--- config.mk ---
export PLATFORM = ihp-sg13g2
export DESIGN_NAME = irq_pending_arbiter_flat
export DESIGN_NICKNAME = d
export VERILOG_FILES = /design/src/rtl/irq_pending_arbiter_pkg.sv /design/src/rtl/irq_pending_arbiter_if.sv /design/src/rtl/irq_pending_arbiter_capture.sv /design/src/rtl/irq_pending_arbiter.sv /design/src/flat_wrapper.sv
export SDC_FILE = /design/constraint.sdc
export NUM_CORES = 1
export LEC_CHECK = 0
export ABC_AREA = 1
export BUFFER_PORTS_ARGS = -buffer_cell sg13g2_buf_2
export CORE_AREA = 18 18 81 84
export CTS_BUF_LIST = sg13g2_buf_4 sg13g2_buf_8
export CTS_CLUSTER_SIZE = 5
export DETAILED_ROUTE_END_ITERATION = 8
export DIE_AREA = 0 0 99 102
export PLACE_DENSITY_LB_ADDON = 0.05
export RECOVER_POWER = 25
export SETUP_SLACK_MARGIN = 0.1
export SLEW_MARGIN = 10
export SYNTH_ARGS = -nofsm -noshare
export SYNTH_HDL_FRONTEND = slang
export SYNTH_HIERARCHICAL = 1
export SYNTH_SLANG_ARGS = --single-unit
--- constraint.sdc ---
create_clock -name clk -period 1.2 [get_ports clk]
set_input_delay 0.18 -clock clk [delete_from_list [all_inputs] [get_ports clk]]
set_output_delay 0.18 -clock clk [all_outputs]
set_load 0.02 [all_outputs]
--- src/rtl/irq_pending_arbiter_pkg.sv ---
// Shared types and helpers for the pending-request arbiter and other
// priority-encoder users.
package irq_pending_arbiter_pkg;

  localparam int IRQ_N_REQ = 8;
  localparam int IRQ_ID_W  = 3;

  typedef enum logic [0:0] {
    IDLE    = 1'b0,
    PRESENT = 1'b1
  } irq_state_e;

  // Index of the most significant set bit; 0 when the vector is empty.
  function automatic logic [IRQ_ID_W-1:0] highest_set_bit(input logic [IRQ_N_REQ-1:0] vec);
    logic [IRQ_ID_W-1:0] idx;
    idx = {IRQ_ID_W{1'b0}};
    for (int i = 0; i < IRQ_N_REQ; i++) begin
      if (vec[i]) begin
        idx = IRQ_ID_W'(i);
      end
    end
    return idx;
  endfunction

endpackage

--- src/rtl/irq_pending_arbiter_if.sv ---
// Valid/ready handshake carrying the encoded request ID to the consumer.
interface irq_pending_arbiter_if;
  import irq_pending_arbiter_pkg::*;

  logic                out_valid;
  logic [IRQ_ID_W-1:0] out_id;
  logic                out_ready;

  modport master (output out_valid, output out_id, input  out_ready);
  modport slave  (input  out_valid, input  out_id, output out_ready);

endinterface

--- src/rtl/irq_pending_arbiter_capture.sv ---
// Request capture: registers the raw lines once and produces the per-bit
// set vector, rising-edge or level depending on EDGE_MASK.
module irq_capture
  import irq_pending_arbiter_pkg::*;
#(
  parameter logic [IRQ_N_REQ-1:0] EDGE_MASK = 8'hFF
) (
  input  logic                 clk,
  input  logic                 rst,
  input  logic [IRQ_N_REQ-1:0] req_in,
  output logic [IRQ_N_REQ-1:0] set
);

  logic [IRQ_N_REQ-1:0] req_q;

  // Loading req_in during reset means a line held high across release is not an edge.
  always_ff @(posedge clk) begin
    if (rst) begin
      req_q <= req_in;
    end else begin
      req_q <= req_in;
    end
  end

  // Edge bits fire on 0->1 transitions, level bits fire while high.
  always_comb begin
    set = (req_in & ~req_q & EDGE_MASK) | (req_in & ~EDGE_MASK);
  end

endmodule

--- src/rtl/irq_pending_arbiter.sv ---
// Sticky pending register with per-bit enable, presenting the highest-priority
// enabled request (bit 7 highest) as an ID over a valid/ready handshake.
module irq_pending_arbiter
  import irq_pending_arbiter_pkg::*;
#(
  parameter int                   N_REQ     = IRQ_N_REQ,
  parameter int                   ID_W      = IRQ_ID_W,
  parameter logic [IRQ_N_REQ-1:0] EDGE_MASK = 8'hFF
) (
  input  logic                  clk,
  input  logic                  rst,
  input  logic [N_REQ-1:0]      req_in,
  input  logic [N_REQ-1:0]      mask,
  input  logic                  clr_all,
  irq_pending_arbiter_if.master bus,
  output logic [N_REQ-1:0]      pending,
  output logic                  overflow
);

  irq_state_e        state_r;
  irq_state_e        state_nxt_s;
  logic [N_REQ-1:0]  set_s;
  logic [N_REQ-1:0]  clr_s;
  logic [N_REQ-1:0]  eligible_s;
  logic [N_REQ-1:0]  pending_nxt_s;
  logic              overflow_nxt_s;
  logic              valid_nxt_s;
  logic [ID_W-1:0]   id_nxt_s;

  irq_capture #(
    .EDGE_MASK (EDGE_MASK)
  ) u_capture (
    .clk    (clk),
    .rst    (rst),
    .req_in (req_in),
    .set    (set_s)
  );

  // Pending update: set wins over the grant clear, flush overrides both.
  always_comb begin
    clr_s          = {N_REQ{1'b0}};
    eligible_s     = pending & mask;
    pending_nxt_s  = pending;
    overflow_nxt_s = 1'b0;
    if (bus.out_valid && bus.out_ready) begin
      clr_s = {{(N_REQ-1){1'b0}}, 1'b1} << bus.out_id;
    end else begin
      clr_s = {N_REQ{1'b0}};
    end
    if (clr_all) begin
      pending_nxt_s  = {N_REQ{1'b0}};
      overflow_nxt_s = 1'b0;
    end else begin
      pending_nxt_s  = (pending & ~clr_s) | set_s;
      overflow_nxt_s = |(set_s & pending & ~clr_s);
    end
  end

  // Presentation FSM: the ID is latched on entry to PRESENT and never altered there.
  always_comb begin
    state_nxt_s = state_r;
    valid_nxt_s = bus.out_valid;
    id_nxt_s    = bus.out_id;
    if (clr_all) begin
      state_nxt_s = IDLE;
      valid_nxt_s = 1'b0;
    end else begin
      case (state_r)
        IDLE: begin
          if (|eligible_s) begin
            state_nxt_s = PRESENT;
            valid_nxt_s = 1'b1;
            id_nxt_s    = highest_set_bit(eligible_s);
          end else begin
            state_nxt_s = IDLE;
            valid_nxt_s = 1'b0;
          end
        end
        PRESENT: begin
          if (bus.out_ready) begin
            state_nxt_s = IDLE;
            valid_nxt_s = 1'b0;
          end else begin
            state_nxt_s = PRESENT;
            valid_nxt_s = 1'b1;
          end
        end
        default: begin
          state_nxt_s = IDLE;
          valid_nxt_s = 1'b0;
        end
      endcase
    end
  end

  // FSM state register.
  always_ff @(posedge clk) begin
    if (rst) begin
      state_r <= IDLE;
    end else begin
      state_r <= state_nxt_s;
    end
  end

  // Registered outputs and pending state.
  always_ff @(posedge clk) begin
    if (rst) begin
      pending       <= {N_REQ{1'b0}};
      overflow      <= 1'b0;
      bus.out_valid <= 1'b0;
      bus.out_id    <= {ID_W{1'b0}};
    end else begin
      pending       <= pending_nxt_s;
      overflow      <= overflow_nxt_s;
      bus.out_valid <= valid_nxt_s;
      bus.out_id    <= id_nxt_s;
    end
  end

endmodule

--- src/flat_wrapper.sv ---
// flat-port wrapper written by rule: the top's interface ports become plain ports
module irq_pending_arbiter_flat import irq_pending_arbiter_pkg::*;
#(
  parameter int                   N_REQ     = IRQ_N_REQ,
  parameter int                   ID_W      = IRQ_ID_W,
  parameter logic [IRQ_N_REQ-1:0] EDGE_MASK = 8'hFF
)
  (clk, rst, req_in, mask, clr_all, pending, overflow, bus_out_valid, bus_out_id, bus_out_ready);
  irq_pending_arbiter_if bus_i ();
  input  logic clk;
  input  logic rst;
  input  logic [N_REQ-1:0] req_in;
  input  logic [N_REQ-1:0] mask;
  input  logic clr_all;
  output logic [N_REQ-1:0] pending;
  output logic overflow;
  output wire logic [$bits(bus_i.out_valid)-1:0] bus_out_valid;
  output wire logic [$bits(bus_i.out_id)-1:0] bus_out_id;
  input wire logic [$bits(bus_i.out_ready)-1:0] bus_out_ready;
  assign bus_out_valid = bus_i.out_valid;
  assign bus_out_id = bus_i.out_id;
  assign bus_i.out_ready = bus_out_ready;
  irq_pending_arbiter #(.N_REQ(N_REQ), .ID_W(ID_W), .EDGE_MASK(EDGE_MASK)) u_core (.clk(clk), .rst(rst), .req_in(req_in), .mask(mask), .clr_all(clr_all), .bus(bus_i), .pending(pending), .overflow(overflow));
endmodule
--- ihp-sg13g2_excerpts/config.mk ---
# From ihp-sg13g2/config.mk (excerpt)
# The design's config.mk overrides what is set with ?=.
export DONT_USE_CELLS += \
sg13g2_lgcp_1 \
sg13g2_sighold \
sg13g2_slgcp_1 \
sg13g2_dfrbp_2
export IO_PLACER_V ?= Metal2
export IO_PLACER_H ?= Metal3
export MIN_ROUTING_LAYER    ?= Metal2
export MAX_ROUTING_LAYER    ?= Metal5
--- ihp-sg13g2_excerpts/tech.lef ---
# From ihp-sg13g2/lef/sg13g2_tech.lef (excerpt)
LAYER Metal1
  TYPE ROUTING ;
  DIRECTION HORIZONTAL ;
  PITCH 0.42 ;
  WIDTH 0.16 ;
END Metal1
LAYER Metal2
  TYPE ROUTING ;
  DIRECTION VERTICAL ;
  PITCH 0.48 ;
  WIDTH 0.20 ;
END Metal2
LAYER Metal3
  TYPE ROUTING ;
  DIRECTION HORIZONTAL ;
  PITCH 0.42 ;
  WIDTH 0.20 ;
END Metal3
LAYER Metal4
  TYPE ROUTING ;
  DIRECTION VERTICAL ;
  PITCH 0.48 ;
  WIDTH 0.20 ;
END Metal4
LAYER Metal5
  TYPE ROUTING ;
  DIRECTION HORIZONTAL ;
  PITCH 0.42 ;
  WIDTH 0.20 ;
END Metal5
# From ihp-sg13g2/lef/sg13g2_stdcell.lef (excerpt)
SITE CoreSite
  CLASS CORE ;
  SIZE 0.48 BY 3.78 ;
END CoreSite
--- ihp-sg13g2_excerpts/setRC.tcl ---
# From ihp-sg13g2/setRC.tcl (excerpt)
# Resistance in kohm and capacitance in pF, per um of wire. Final timing uses extracted values instead.
set_layer_rc -layer Metal2 -resistance 2.53519E-03 -capacitance 1.69121E-04
set_layer_rc -layer Metal3 -resistance 1.54329E-03 -capacitance 1.82832E-04
set_layer_rc -layer Metal4 -resistance 6.31424E-04 -capacitance 1.66454E-04
set_layer_rc -layer Metal5 -resistance 6.84051E-04 -capacitance 8.57431E-05
set_wire_rc -signal -resistance 2.07259E-03 -capacitance 1.73072E-04
set_wire_rc -clock -resistance 2.48603E-03 -capacitance 1.44812E-04
--- ihp-sg13g2_excerpts/cells.lib ---
/* Parts of the Liberty data used for synthesis and timing (excerpt, values as in the source). It
   holds, for a selection of cell families, the type with the most instances after synthesis of the
   first run. Some cells of the worst setup path after synthesis of the first run are included. Some
   of that path's arcs have their delay table, in full. Further tables are examples, with their
   first few index points only. Other cells, attributes and tables are omitted. */
/* ihp-sg13g2/lib/sg13g2_stdcell_typ_1p20V_25C.lib */
library (sg13g2_stdcell_typ_1p20V_25C) {
  delay_model : table_lookup;
  capacitive_load_unit (1,pf);
  leakage_power_unit : "1pW";
  time_unit : "1ns";
  voltage_unit : "1V";
  nom_temperature : 25;
  nom_voltage : 1.2;
  operating_conditions (sg13g2_stdcell_typ_1p20V_25C) {
    process : 1;
    temperature : 25;
    voltage : 1.2;
  }
  power_lut_template (POWER_7x7ds1) {
    variable_1 : input_transition_time;
    variable_2 : total_output_net_capacitance;
  }
  lu_table_template (TIMING_DELAY_7x7ds1) {
    variable_1 : input_net_transition;
    variable_2 : total_output_net_capacitance;
  }
  power_lut_template (passive_POWER_7x1ds1) {
    variable_1 : input_transition_time;
  }
  cell (sg13g2_dfrbpq_1) {
    area : 48.9888;
    cell_leakage_power : 510.516;
    pin (Q) {
      direction : "output";
      function : "IQ";
      max_capacitance : 0.3;
      timing () {
        related_pin : "CLK";
        timing_sense : non_unate;
        timing_type : rising_edge;
        cell_rise (TIMING_DELAY_7x7ds1) {
          index_1 ("0.0186, 0.0966, 0.174, 0.3294, 0.6408, 1.263, 2.5074");
          index_2 ("0.001, 0.0234, 0.039, 0.0648, 0.108, 0.18, 0.3");
          values ( \
            "0.156312, 0.221556, 0.264872, 0.336742, 0.456284, 0.655461, 0.98727", \
            "0.193883, 0.259702, 0.303134, 0.374646, 0.494267, 0.693571, 1.02603", \
            "0.219552, 0.28525, 0.328671, 0.400172, 0.519756, 0.718981, 1.05283", \
            "0.258003, 0.323679, 0.367198, 0.438686, 0.558207, 0.75734, 1.0894", \
            "0.313349, 0.378983, 0.422406, 0.494019, 0.613563, 0.812697, 1.14462", \
            "0.389671, 0.455303, 0.498808, 0.570266, 0.689911, 0.889149, 1.22102", \
            "0.492522, 0.55849, 0.601935, 0.673454, 0.793027, 0.992345, 1.32417" \
          );
        }
      }
    }
    pin (CLK) {
      direction : "input";
      capacitance : 0.00276968;
      internal_power () {
        rise_power (passive_POWER_7x1ds1) {
          index_1 ("0.0186, 0.0966, 0.174");
          values ( \
            "0.0110468, 0.0106605, 0.0106869" \
          );
        }
      }
    }
    pin (D) {
      direction : "input";
      capacitance : 0.00141962;
    }
    pin (RESET_B) {
      direction : "input";
      capacitance : 0.00508666;
    }
    ff (IQ,IQN) {
      clear : "RESET_B'";
      clocked_on : "CLK";
      next_state : "D";
    }
  }
  cell (sg13g2_nand2_1) {
    area : 7.2576;
    cell_leakage_power : 81.2456;
    pin (Y) {
      direction : "output";
      function : "!(A*B)";
      max_capacitance : 0.3;
    }
    pin (A) {
      direction : "input";
      capacitance : 0.00288593;
    }
    pin (B) {
      direction : "input";
      capacitance : 0.00297812;
    }
  }
  cell (sg13g2_nand3_1) {
    area : 9.072;
    pin (Y) {
      direction : "output";
      function : "!(A*B*C)";
      max_capacitance : 0.3;
      timing () {
        related_pin : "A";
        timing_sense : negative_unate;
        timing_type : combinational;
        cell_rise (TIMING_DELAY_7x7ds1) {
          index_1 ("0.0186, 0.0966, 0.174, 0.3294, 0.6408, 1.263, 2.5074");
          index_2 ("0.001, 0.0234, 0.039, 0.0648, 0.108, 0.18, 0.3");
          values ( \
            "0.0256186, 0.0893872, 0.132626, 0.204086, 0.323584, 0.523091, 0.854981", \
            "0.0492942, 0.132368, 0.176997, 0.248766, 0.368561, 0.568178, 0.900278", \
            "0.0610425, 0.166523, 0.216295, 0.290763, 0.410918, 0.610094, 0.942383", \
            "0.0764684, 0.219743, 0.282208, 0.3685, 0.496372, 0.6983, 1.03041", \
            "0.093772, 0.296743, 0.380926, 0.493789, 0.64748, 0.868578, 1.20932", \
            "0.109851, 0.394886, 0.516224, 0.669968, 0.874703, 1.14801, 1.53438", \
            "0.116703, 0.512206, 0.685813, 0.909425, 1.19502, 1.56868, 2.06045" \
          );
        }
      }
    }
    pin (A) {
      direction : "input";
      capacitance : 0.00287977;
    }
    pin (B) {
      direction : "input";
      capacitance : 0.00300949;
    }
    pin (C) {
      direction : "input";
      capacitance : 0.00297917;
    }
  }
  cell (sg13g2_nor2_1) {
    area : 7.2576;
    cell_leakage_power : 82.9235;
    pin (Y) {
      direction : "output";
      function : "!(A+B)";
      max_capacitance : 0.3;
      internal_power () {
        related_pin : "B";
        rise_power (POWER_7x7ds1) {
          index_1 ("0.0186, 0.0966");
          index_2 ("0.001, 0.0234, 0.039");
          values ( \
            "0.00214703, 0.00254861, 0.00255102", \
            "0.00206685, 0.00230515, 0.00233929" \
          );
        }
      }
    }
    pin (A) {
      direction : "input";
      capacitance : 0.00304068;
    }
    pin (B) {
      direction : "input";
      capacitance : 0.00291906;
    }
  }
  cell (sg13g2_nor2b_2) {
    area : 12.7008;
    pin (Y) {
      direction : "output";
      function : "!(A+!B_N)";
      max_capacitance : 0.6;
      timing () {
        related_pin : "A";
        timing_sense : negative_unate;
        timing_type : combinational;
        cell_rise (TIMING_DELAY_7x7ds1) {
          index_1 ("0.0186, 0.0966, 0.174, 0.3294, 0.6408, 1.263, 2.5074");
          index_2 ("0.001, 0.0468, 0.078, 0.1296, 0.216, 0.36, 0.6");
          values ( \
            "0.0307219, 0.166918, 0.257092, 0.405377, 0.653767, 1.06762, 1.75655", \
            "0.0513053, 0.202243, 0.292557, 0.441398, 0.690123, 1.10406, 1.79484", \
            "0.0617032, 0.235822, 0.327424, 0.476224, 0.724669, 1.13937, 1.82792", \
            "0.0761514, 0.293664, 0.394833, 0.548381, 0.797729, 1.21153, 1.90119", \
            "0.0947806, 0.380969, 0.505954, 0.681406, 0.944173, 1.36145, 2.05083", \
            "0.118572, 0.500238, 0.662401, 0.883606, 1.19224, 1.64553, 2.34493", \
            "0.148311, 0.654464, 0.874507, 1.16672, 1.56439, 2.11179, 2.89584" \
          );
        }
      }
    }
    pin (A) {
      direction : "input";
      capacitance : 0.00567165;
    }
    pin (B_N) {
      direction : "input";
      capacitance : 0.00268047;
    }
  }
}
== Yosys cells after proc, flatten, opt, wreduce, memory -nomap -nowiden ==
Cells that the tools add are included.

* Divide/modulo/power cells: 0
* $mul: 0
* Reduce and logical (&&, ||, !) cells: 5
* Magnitude comparators: 0
* Eq/ne operators: 0
* Shift operators: 1
* Bitwise logic cells: 10
* Mux-type cells: 11
* $add $sub $neg: 0

{| class="wikitable"
|+ Operator list
! operator !! count
|-
| 8-bit AND || 5
|-
| 8-bit inverter || 2
|-
| 8-bit OR reduction || 2
|-
| 3-bit two-way mux || 4
|-
| 8-bit two-way mux || 1
|-
| 8-bit bitwise OR || 1
|-
| 1-bit by 3-bit << shifter with 8-bit output, first input constant || 1
|-
| 2-bit two-way mux || 2
|-
| 1-bit two-way mux || 3
|-
| 3-bit AND reduction || 1
|-
| 1-bit inverter || 2
|-
| 1-bit case mux with 2 select lines || 1
|-
| 2-bit OR reduction || 1
|-
| 1-bit logical AND || 1
|}

* Register bits: 21
* Bits in writable memories: 0
* Memories: 0
* Memory bits (read-only): 0
* Latch bits: 0
* Output and inout bits: 13
* Bits of input ports: 20

== Depth between registers and ports, before layout ==
Gate-level depths: netlist of the first run.

* Depth after elaboration: 8
* Depth in mapped cells: 7
* Gate-level depth less buffers: 7

== Modules after synthesis ==
Netlist of the first run, hierarchy kept.

{| class="wikitable"
|+ By module, submodules not included
! module !! cells an instance !! times used !! area each (µm²)
|-
| irq_pending_arbiter || 104 || 1 || 1408.0
|-
| irq_capture || 25 || 1 || 544.3
|}

== Worst setup path after synthesis of the first run ==
Ideal clock, no wire load.

* Path type: flip-flop to flip-flop
* Start point: register u_core/bus.out_valid (netlist name)
* End point: register u_core.overflow
* Buffers on the path: 0
* Stages on the path, launching flop included: 8
* Setup time: 126 ps
* Arrival: 698 ps
* Period minus slack after synthesis: 824 ps
* Setup slack: 376 ps
* Path through: dfrbpq_1 -> nand2_2 -> nor2b_2 -> nand2_1 -> nand3_1 -> nand2_2 -> nor2_2 -> a21oi_2

* Word-level cells in the longest chain between the ends: 5

{| class="wikitable"
|+ RTL lines
! item !! RTL line !! RTL
|-
| 1-bit logical AND || irq_pending_arbiter.sv:45 || <nowiki>if (bus.out_valid && bus.out_ready) begin</nowiki>
|-
| 8-bit two-way mux || irq_pending_arbiter.sv:45 ||
|-
| 8-bit inverter || irq_pending_arbiter.sv:55 || <nowiki>overflow_nxt_s = |(set_s & pending & ~clr_s);</nowiki>
|-
| 8-bit AND || irq_pending_arbiter.sv:55 ||
|-
| 8-bit OR reduction || irq_pending_arbiter.sv:55 ||
|-
| to (signal assigned) || irq_pending_arbiter.sv:114 || <nowiki>overflow <= overflow_nxt_s;</nowiki>
|-
| to (decl) || irq_pending_arbiter.sv:17 || <nowiki>output logic overflow</nowiki>
|}

No other way between the ends.
A chain may end at the register's enable or synchronous reset.

== Worst setup path in the final report of the first run ==
* Start point: register u_core/bus.out_id[1] (netlist name)
* End point: register u_core.overflow

* Word-level cells in the longest chain between the ends: 5

{| class="wikitable"
|+ RTL lines
! item !! RTL line !! RTL
|-
| 1-bit by 3-bit << shifter with 8-bit output || irq_pending_arbiter.sv:46 || <nowiki>clr_s = {{(N_REQ-1){1'b0}}, 1'b1} << bus.out_id;</nowiki>
|-
| 8-bit two-way mux || irq_pending_arbiter.sv:45 ||
|-
| 8-bit inverter || irq_pending_arbiter.sv:55 ||
|-
| 8-bit AND || irq_pending_arbiter.sv:55 ||
|-
| 8-bit OR reduction || irq_pending_arbiter.sv:55 ||
|}

No other way between the ends.

== Cells and area after synthesis of the first run, for the excerpt's cell types ==
{| class="wikitable"
|+ Instances and area
! library cell !! count !! area of all instances (µm²)
|-
| dfrbpq_1 || 21 || 1028.8
|-
| nor2_1 || 18 || 130.6
|-
| nand2_1 || 16 || 116.1
|-
| nand3_1 || 6 || 54.4
|-
| nor2b_2 || 1 || 12.7
|-
| other types (12) || 67 || 609.6
|-
| total || 129 || 1952.3
|}

== Slew, load and delay along the worst setup path after synthesis of the first run ==
Ideal clock, no wire load.

* Path type: flip-flop to flip-flop
* Launch clock arrival: 0.0000 ns

{| class="wikitable"
|+ Arc by arc
! library cell !! pins !! edges !! slew at the input (ns) !! load (pF) !! arc delay (ns)
|-
| dfrbpq_1 || CLK->Q || rise->rise || 0.0000 || 0.0317 || 0.2355
|-
| nand2_2 || A->Y || rise->fall || 0.1364 || 0.0138 || 0.0920
|-
| nor2b_2 || A->Y || fall->rise || 0.0714 || 0.0118 || 0.0792
|-
| nand2_1 || A->Y || rise->fall || 0.0746 || 0.0059 || 0.0700
|-
| nand3_1 || A->Y || fall->rise || 0.0550 || 0.0060 || 0.0528
|-
| nand2_2 || B->Y || rise->fall || 0.0552 || 0.0058 || 0.0559
|-
| nor2_2 || A->Y || fall->rise || 0.0368 || 0.0062 || 0.0606
|-
| a21oi_2 || A2->Y || rise->fall || 0.0464 || 0.0014 || 0.0516
|}

* Arrival: 0.6977 ns
* Required time: 1.0738 ns
* Setup slack: 0.3761 ns

==> flow_summary.ini, run 1 <==
[pwr]
clkPwrFrac_pct = 22.5
p_switching_uw = 251
p_leak_uw = 0.106
ir_drop_mv = 8.70
p_per_area_nw_per_um2 = 585
p_sw_share_pct = 17.5
comb_power_share_pct = 8.6
p_int_uw = 1180
p_seq_share_pct = 68.9
power_uw = 1430

[timing]
finalHoldViolCount = 0
fin_hold_ws_ns = 0.0863
final_max_slew_viol_count = 0
fin_setup_tns_ns = 0
clock_skew_ns = 0.00515
setup_viol = 0
period_needed_ns = 0.865
rsz0062_at_grt = no
worst_slew_pin_slew_ns = 0.135
drv_fanout = 0
fmax_mhz = 1160
relSlewSlack_pct = 94.6
post-route-period-util_pct = 72.1

[worst_setup_path]
reg2reg_slack_ns = 0.34
cp.required_ns = 1.28
critical_path_class = reg2reg
cp-end-kind = flip-flop
rr_startpoint = u_core/bus.out_id[1]
startpoint_type = flip-flop
critPathMaxFanout = 5
reg2regPathDepth = 7
worstSetupStartpoint = u_core/bus.out_id[1]
endpoint = u_core/overflow
arrival_ns = 0.94
reg2reg_to = u_core/overflow

[clock_tree]
htreeDepth = 2
cts_setup_buffers = 0
cts.path.max_buffers = 2
cts_root_buf = buf_4
tritoncts = built
cts_resized = 0
cts-buffers-inserted = 5
cts_sinks = 21
clk_latency_ns = 0.19
clk_pin_slew_worst_paths_ns = 0.05
hold_buffers = 0

[drt]
dr.pass1.iters = 4
routed_wl_um = 3470
avgRoutedWirePerCell_um = 18.5
via_count = 897
ant_nets = 0
via_per_inst = 4.77
drc_errors = 0
dr.first_iter.drc_count = 54

[die]
io_pins = 33
taps = 0
dieArea_um2 = 10100
fp.dieH_um = 102
start_util_pct = 48.7
die_w_um = 99
core_area_um2 = 4010
fp-row-count = 17

[yosys]
mappedNetlistArea_um2 = 1950
ys_ff_latch = 21
synthCells = 129
ys_seq_area_share_pct = 52.7
syn-mean-instance-area_um2 = 15.1
yosysUniqueCellTypes = 17
yosysWarningCount = 5

[worst_hold_path]
min_path_type = in2reg

[status]
outcome = complete, no violations

[cells_and_area]
finalNonFillerCells = 188
post_route_cells_drive_above_1_share_pct = 35.1
diodes = 0
nNetsFinal = 207
area_growth_syn_to_layout_pct = 25.7

[global_route]
grt_pass1_wl_um = 5640
antenna_found_initial = 0
grt_pass1_vias = 908
grt_overflow_total = 0
grt_max_degree = 7
track_usage_pct = 5.28

[place]
io_buffers = 32
place_inst = 180
dp.final_hpwl_um = 2960
gp_congestion = 0.472

[flow_run]
drv_cap = 0
-- cell type report --
cell class / count / area [um^2]
clock buffers: 5 / 72.6
repair buffers: 33 / 283
multi-input cells: 88 / 793
fillers: 236 / 1550
tie cells: 21 / 152
clock inverters: 3 / 16.3
flip-flops and latches: 21 / 1030
inverters: 17 / 109
-- state kept, by name, indices dropped and copies added, names as in the netlist --
signal / cells
u_core/u_capture/req_q: 8
u_core/bus.out_valid: 1
u_core/overflow: 1
u_core/bus.out_id: 3
u_core/pending: 8
-- power groups by stage --
stage | Sequential [uW] | Combinational (uW) | Clock (uW)
floorplan | 1010 | 64.0 | 0
global placement | 999 | 125 | 0
detailed placement | 1000 | 126 | 0
CTS | 988 | 127 | 340
global route | 990 | 139 | 372
finish | 988 | 124 | 323
-- per-layer routing --
metal   part of all wire (%)  track usage, %  wire (um)  up-vias
Metal4                   1.2               0         40        0
Metal1                     -               -          -      512
Metal3                    42            7.99       1450       12
Metal2                    57            13.7       1990      373
Metal5                     0               0          0        -
-- worst min-delay path by stage --
stage | startpoint | end | slack (ns) | cells past startpoint
6_report | req_in[7] | u_core/u_capture/req_q[7] | 0.09 | 1
4_1_cts | req_in[7] | u_core/u_capture/req_q[7] | 0.08 | 1
3_3_place_gp | req_in[4] | u_core/u_capture/req_q[4] | 0.28 | 1
5_1_grt | req_in[6] | u_core/u_capture/req_q[6] | 0.07 | 1
3_5_place_dp | req_in[7] | u_core/u_capture/req_q[7] | 0.28 | 1
2_1_floorplan | req_in[0] | u_core/u_capture/req_q[0] | 0.21 | 0
-- layout by cell type, fill, tap and decap left out --
cell and instances:
buf_2 24, dfrbpq_1 21, tiehi 21, nor2_1 18, nand2_1 16, nand2_2 15
a21oi_1 13, inv_1 11, nor2_2 11, buf_1 9, inv_2 9, nand3_1 6
buf_4 5, nor3_1 2, nor2b_1 2, o21ai_1 2, or2_1 1, nor2b_2 1
a21oi_2 1
-- synthesized netlist by cell type, drive strengths merged --
master  count  area [um^2]
buf         1         7.26
dfrbpq     21         1030
tiehi       2         14.5
nor3        2         18.1
or2         1         9.07
o21ai       2         18.1
inv        17          109
a21oi      14          132
nand3       6         54.4
nor2b       3         30.8
nor2       29          250
nand2      31          279
-- cells by family (layout without fill, tap and decap cells) --
family                 Yosys count  in the layout  share of synthesized area, %
AO/OA/AOI/OAI                   16             16                          7.71
other                            2             21                         0.743
buffers and inverters           18             58                          5.95
AND/OR/NAND/NOR                 72             72                          32.9
flip-flops                      21             21                          52.7
-- critical path: stages, from the launching register on --
cell      delay [ns]
dfrbpq_1        0.22
inv_1           0.06
nor2_1          0.12
nand2_1         0.11
nand3_1         0.06
nand2_2         0.05
nor2_2          0.07
a21oi_2         0.06
-- metrics by stage --
| step | util [%] | setup slack (ns) | instance area (um^2) |
|---|---|---|---|
| floorplan | - | 0.376 | 2090 |
| global placement | 59.4 | 0.350 | 2380 |
| detailed placement | 59.4 | 0.330 | 2380 |
| CTS | 61.6 | 0.330 | 2470 |
| global route | 61.2 | 0.226 | 2450 |
| finish | 61.2 | 0.335 | 2450 |
Note: power is estimated with default switching activity, not from simulation.
==> run 2: changes to the inputs <==
--- a/config.mk
+++ b/config.mk
@@ -5,7 +5,7 @@
 export SDC_FILE = /design/constraint.sdc
 export NUM_CORES = 1
 export LEC_CHECK = 0
-export ABC_AREA = 1
+export ABC_AREA = 0
 export BUFFER_PORTS_ARGS = -buffer_cell sg13g2_buf_2
 export CORE_AREA = 18 18 81 84
 export CTS_BUF_LIST = sg13g2_buf_4 sg13g2_buf_8
==> constraint.sdc (replaced) <==
create_clock -name clk -period 0.8 [get_ports clk]
set_input_delay 0.12 -clock clk [delete_from_list [all_inputs] [get_ports clk]]
set_output_delay 0.12 -clock clk [all_outputs]
set_load 0.02 [all_outputs]
==> run 2 against run 1 <==
  * The flow now finishes with violations (setup timing)
  * Fmax is 10% lower
  * Via count is 18% higher
  * Core utilization is 17 points higher
  * Die area stayed put
  * Synthesized cell count is 20% lower
  * Hold slack worse by 0.065 ns
  * Clock power is 46% higher
  * Critical path depth is 1 lower
  * Count of clock-buffer cells in the layout stayed put
  * Power is 59% higher
  * Non-clock buffer count is 48 higher
  * Sequential cell count stayed put
  * Critical path type unchanged
  * Largest cell class unchanged
==> flow_summary.ini, run 2 <==
[clock_tree]
cts_sinks = 21
tritoncts = built
clk_pin_slew_worst_paths_ns = 0.04
cts-buffers-inserted = 5
cts.path.max_buffers = 2
clk_latency_ns = 0.19
htreeDepth = 2
cts_root_buf = buf_4

[worst_setup_path]
arrival_ns = 1.03
crit_top_cell = nand3_1
startpoint_type = flip-flop
critical_path_class = reg2reg
worstPathCellList = nand3_1, buf_1, or2_1, nand3_1, and4_1, a21oi_1
cp.required_ns = 0.86
cp-end-kind = flip-flop
max_stage_delay_ns = 0.21
cp_slowest_cell = dfrbpq_2
critPathMaxFanout = 4

[drt]
drc_errors = 0
via_count = 1056
dr.first_iter.drc_count = 139
via_per_inst = 5.03
avgRoutedWirePerCell_um = 21.0
ant_nets = 0
routed_wl_um = 4410
dr.pass1.iters = 4

[yosys]
synth_most_common_cell = dfrbpq_1
yosys.area.top_type_share_pct = 57.2
syn-mean-instance-area_um2 = 17.5
synth_area_leaders = dfrbpq_1, nor2b_2, a21oi_1
ys_seq_area_share_pct = 57.2
synth_top_cells_by_count = dfrbpq_1, a21oi_1, nor2_1
synthCells = 103
yosys.area.top_type = dfrbpq_1
ys.flop_type = dfrbpq_1
ys_ff_latch = 21
yosysWarningCount = 5
mappedNetlistArea_um2 = 1800
yosysUniqueCellTypes = 22

[cells_and_area]
multi_input_area_um2 = 791
nNetsFinal = 229
area_growth_syn_to_layout_pct = 73.9
seq_area_um2 = 1050
post_route_cells_drive_above_1_share_pct = 39.0
final_cell_mix = buf_1, buf_2, tiehi
final_common_cell = buf_1
fillers = 172
largestRegisters = u_core/pending (8), u_core/u_capture/req_q (8), u_core/bus.out_id (3)
diodes = 0

[die]
io_pins = 33
die_w_um = 99
dieArea_um2 = 10100
core_area_um2 = 4010
fp.dieH_um = 102
start_util_pct = 44.9
taps = 0
fp-row-count = 17

[timing]
drv_fanout = 0
setup_viol = 11
finalHoldViolCount = 0
rsz0062_at_grt = yes
post-route-period-util_pct = 120
relSlewSlack_pct = 93.7
clock_skew_ns = 0.00206
period_needed_ns = 0.960
worst_slew_pin_slew_ns = 0.159
fin_ws_ns = -0.160
fmax_mhz = 1040
final_max_slew_viol_count = 0

[pwr]
comb_power_share_pct = 14.1
clkPwrFrac_pct = 20.7
p_per_area_nw_per_um2 = 729
power_uw = 2280
p_seq_share_pct = 65.2
p_switching_uw = 388
p_leak_uw = 0.0858
ir_drop_mv = 7.76
p_sw_share_pct = 17.0
p_int_uw = 1890

[place]
gp_congestion = 0.490
io_buffers = 32
place_ws_ns = -0.182
dp.final_hpwl_um = 3300

[global_route]
grt_max_degree = 7
grt_overflow_total = 0
grt_pass1_wl_um = 6760
grt_pass1_vias = 1073
track_usage_pct = 6.35
antenna_found_initial = 0

[worst_hold_path]
min_path_type = in2reg

[flow_run]
drv_cap = 0

[status]
violations = setup timing
outcome = complete, but fails checks
[run 2: cell count changes in the layout (fill, tap and decap cells not counted), moves of 5 or more]
cell and change:
nand2_1 -10, nand2_2 -12, nor2_1 -11, dfrbpq_1 -11, dfrbpq_2 +11, inv_2 -9, nor2_2 -9, a21oi_1 -8
a21oi_2 +5, buf_1 +26, nor2b_2 +7, buf_8 +19, a22oi_1 +6
[run 2: power by group through the flow]
stage                     combinational (uW)  sequential (uW)  clock [uW]
final                                    322             1490         472
after global placement                   202             1500           0
after CTS                                272             1480         489
after global routing                     347             1490         541
after detailed placement                 207             1500           0
after floorplan                         81.7             1510           0
[run 2: per-stage QoR]
stage	util [%]	cells	area, um^2	TNS (ns)	hold slack, ns
2_1_floorplan	-	122	1960	-0.192	0.152
3_3_place_gp	62.7	191	2510	-0.377	0.216
3_5_place_dp	62.7	191	2510	-0.517	0.218
4_1_cts	72.2	202	2890	-0.483	0.0140
5_1_grt	78.1	210	3130	-1.36	0.000109
6_report	78.1	210	3130	-0.703	0.0212
[run 2: repair_timing]
action | in CTS | in global routing
resized for setup | 29 | 24
endpoints found under the setup margin | 25 | 25
endpoints found under the hold margin | 0 | 1
pin swaps | 5 | 14
setup buffers | 3 | 7
hold buffers | 0 | 1
cloned | 0 | 0
[run 2: worst paths after layout]
kind / from / end / slack (ns) / depth (start not counted)
max reg2reg: u_core/bus.out_valid / u_core/overflow / -0.16 / 6
max: u_core/bus.out_valid / u_core/overflow / -0.16 / 6
min reg2reg: u_core/u_capture/req_q[1] / u_core/pending[1] / 0.32 / 3
min: req_in[0] / u_core/u_capture/req_q[0] / 0.02 / 1
[run 2: layer usage]
metal | global-route usage, % | routed length [um] | vias up
Metal5 | 0 | 0 | -
Metal4 | 0.188 | 106 | 0
Metal3 | 9.40 | 1700 | 28
Metal2 | 16.5 | 2600 | 455
Metal1 | - | - | 573
[run 2: logic make-up (layout without fill, tap and decap cells)]
group           after synthesis  after routing  share of synthesized area [%]
simple gates                 49             49                           25.9
flops                        21             21                           57.2
compound gates               26             26                           14.5
other cells                   2             21                          0.807
buf+inv                       5             93                           1.61
[run 2: layout make-up]
| type | count | area share, % |
|---|---|---|
| multi-input combinational | 75 | 25.3 |
| inverter | 4 | 0.696 |
| clock buffer | 5 | 2.32 |
| timing repair buffer | 81 | 32.8 |
| clock inverter | 3 | 0.522 |
| tie | 21 | 4.87 |
| sequential | 21 | 33.5 |
[run 2: worst max-delay path: cells and delay by family, from the launching register on]
kind	cells	cell delay, ns
flops	1	0.21
buf+inv	1	0.11
compound gates	1	0.06
simple gates	4	0.47
==> run 3: changes to the inputs <==
--- a/config.mk
+++ b/config.mk
@@ -7,11 +7,11 @@
 export LEC_CHECK = 0
 export ABC_AREA = 0
 export BUFFER_PORTS_ARGS = -buffer_cell sg13g2_buf_2
-export CORE_AREA = 18 18 81 84
+export CORE_AREA = 35 35 98 101
 export CTS_BUF_LIST = sg13g2_buf_4 sg13g2_buf_8
 export CTS_CLUSTER_SIZE = 5
 export DETAILED_ROUTE_END_ITERATION = 8
-export DIE_AREA = 0 0 99 102
+export DIE_AREA = 0 0 133 136
 export PLACE_DENSITY_LB_ADDON = 0.05
 export RECOVER_POWER = 25
 export SETUP_SLACK_MARGIN = 0.1
==> run 3 against run 2 <==
  * Core utilization rose by 3.0 points
  * Wire length is 13% higher
  * First-iteration DRC count decreased by 72%
  * The run still ends with setup timing unresolved
  * Non-clock buffer count increased by 2
  * Via count increased by 1.3%
  * Setup slack better by 0.015 ns
  * Power fell by 0.62%
  * Critical path depth is the same
  * Hold slack about the same
==> flow_summary.ini, run 3 (synthesis gave the netlist of run 2 again) <==
[drt]
drc_errors = 0
dr.pass1.iters = 4
avgRoutedWirePerCell_um = 23.5
dr.first_iter.drc_count = 39
via_count = 1070
ant_nets = 0
via_per_inst = 5.05
routed_wl_um = 4980

[global_route]
antenna_found_initial = 0
track_usage_pct = 3.56
grt_max_degree = 7
grt_overflow_total = 0
grt_pass1_vias = 1051
grt_pass1_wl_um = 6900

[cells_and_area]
fin_area_um2 = 3080
diodes = 0
final_cell_mix = buf_1, buf_2, tiehi
fillers = 160
post_route_cells_drive_above_1_share_pct = 37.7
final_common_cell = buf_1
nNetsFinal = 231
area_growth_syn_to_layout_pct = 71.3
largestRegisters = u_core/pending (8), u_core/u_capture/req_q (8), u_core/bus.out_id (3)

[clock_tree]
tritoncts = built
clk_latency_ns = 0.19
htreeDepth = 2
cts.path.max_buffers = 2
cts-buffers-inserted = 5
cts_root_buf = buf_4
hold_buffers = 0
cts_sinks = 21
clk_pin_slew_worst_paths_ns = 0.04

[pwr]
power_uw = 2270
p_per_area_nw_per_um2 = 736
p_leak_uw = 0.0730
ir_drop_mv = 13.8

[worst_setup_path]
worstPathCellList = buf_1, buf_8, nand4_1, nand3_1, and4_1, a21oi_1
rr_startpoint = u_core/bus.out_valid
startpoint_type = flip-flop
path_buf_inv = 2
worstSetupStartpoint = u_core/bus.out_valid
critPathMaxFanout = 4
reg2regPathDepth = 6
arrival_ns = 1.01
cp.required_ns = 0.87
max_stage_delay_ns = 0.20
reg2reg_slack_ns = -0.14
cp_top_family = simple AND/OR/NAND/NOR gates
reg2reg_to = u_core/overflow
cp-end-kind = flip-flop
cp_slowest_cell = dfrbpq_2
critical_path_class = reg2reg

[place]
placed_area_um2 = 2530
dp.final_hpwl_um = 3900
io_buffers = 32
gp_congestion = 0.503

[die]
taps = 0
fp-row-count = 16
dieArea_um2 = 18100
start_util_pct = 47.3
die_w_um = 133
io_pins = 33
fp.dieH_um = 136
core_area_um2 = 3800

[worst_hold_path]
hp-start = req_in[3]
worstHoldPathCells = 1
min_to = u_core/u_capture/req_q[3]
min_path_type = in2reg

[timing]
final_max_slew_viol_count = 0
finalHoldViolCount = 0
rsz0062_at_grt = yes
drv_fanout = 0
fin_ws_ns = -0.145
post-route-period-util_pct = 118
period_needed_ns = 0.945
fmax_mhz = 1060
clock_skew_ns = 0.00139
relSlewSlack_pct = 93.3
setup_viol = 8
worst_slew_pin_slew_ns = 0.167

[status]
violations = setup timing
outcome = complete, but fails checks

[flow_run]
drv_cap = 0
-- run 3: area by class of cell --
type                       count  area (um^2)  share of cell area [%]
tie                           21          152                    4.94
sequential                    21         1050                    34.0
clock buffer                   5         72.6                    2.35
clock inverter                 3         16.3                   0.530
inverter                       4         21.8                   0.706
multi-input combinational     75          786                    25.5
timing repair buffer          83          985                    32.0
-- run 3: layer usage --
layer / up-vias / GRT usage (%) / routed length (um)
Metal4: 0 / 0 / 175
Metal1: 578 / - / -
Metal3: 34 / 5.43 / 1940
Metal2: 458 / 9.25 / 2860
Metal5: - / 0 / 0
-- run 3: repair_timing --
action | in CTS | in global routing
setup buffers | 3 | 8
pin swaps | 8 | 6
endpoints found under the setup margin | 24 | 24
gates resized for setup | 26 | 21
-- run 3: worst max path at each step --
stage	end	slack (ns)	cells past startpoint
2_1_floorplan	u_core/overflow	-0.08	5
3_3_place_gp	u_core/overflow	-0.16	6
3_5_place_dp	u_core/overflow	-0.19	6
4_1_cts	u_core/overflow	-0.12	6
5_1_grt	u_core/bus.out_id[2]	-0.21	6
6_report	u_core/overflow	-0.14	6
-- run 3: per-stage QoR --
step | cells | TNS, ns | worst slack (ns) | util (%) | hold slack (ns)
after floorplan | 122 | -0.192 | -0.0800 | - | 0.152
after global placement | 193 | -0.428 | -0.160 | 66.6 | 0.216
after detailed placement | 193 | -0.660 | -0.194 | 66.6 | 0.218
after CTS | 204 | -0.276 | -0.122 | 75.8 | 0.0141
after global routing | 212 | -1.26 | -0.210 | 81.1 | 0.0113
final | 212 | -0.563 | -0.145 | 81.1 | 0.0215
-- run 3: where the power goes --
group	total (uW)	switching [uW]	internal (uW)
clock	473	232	241
sequential	1490	22.4	1460
combinational	309	132	176
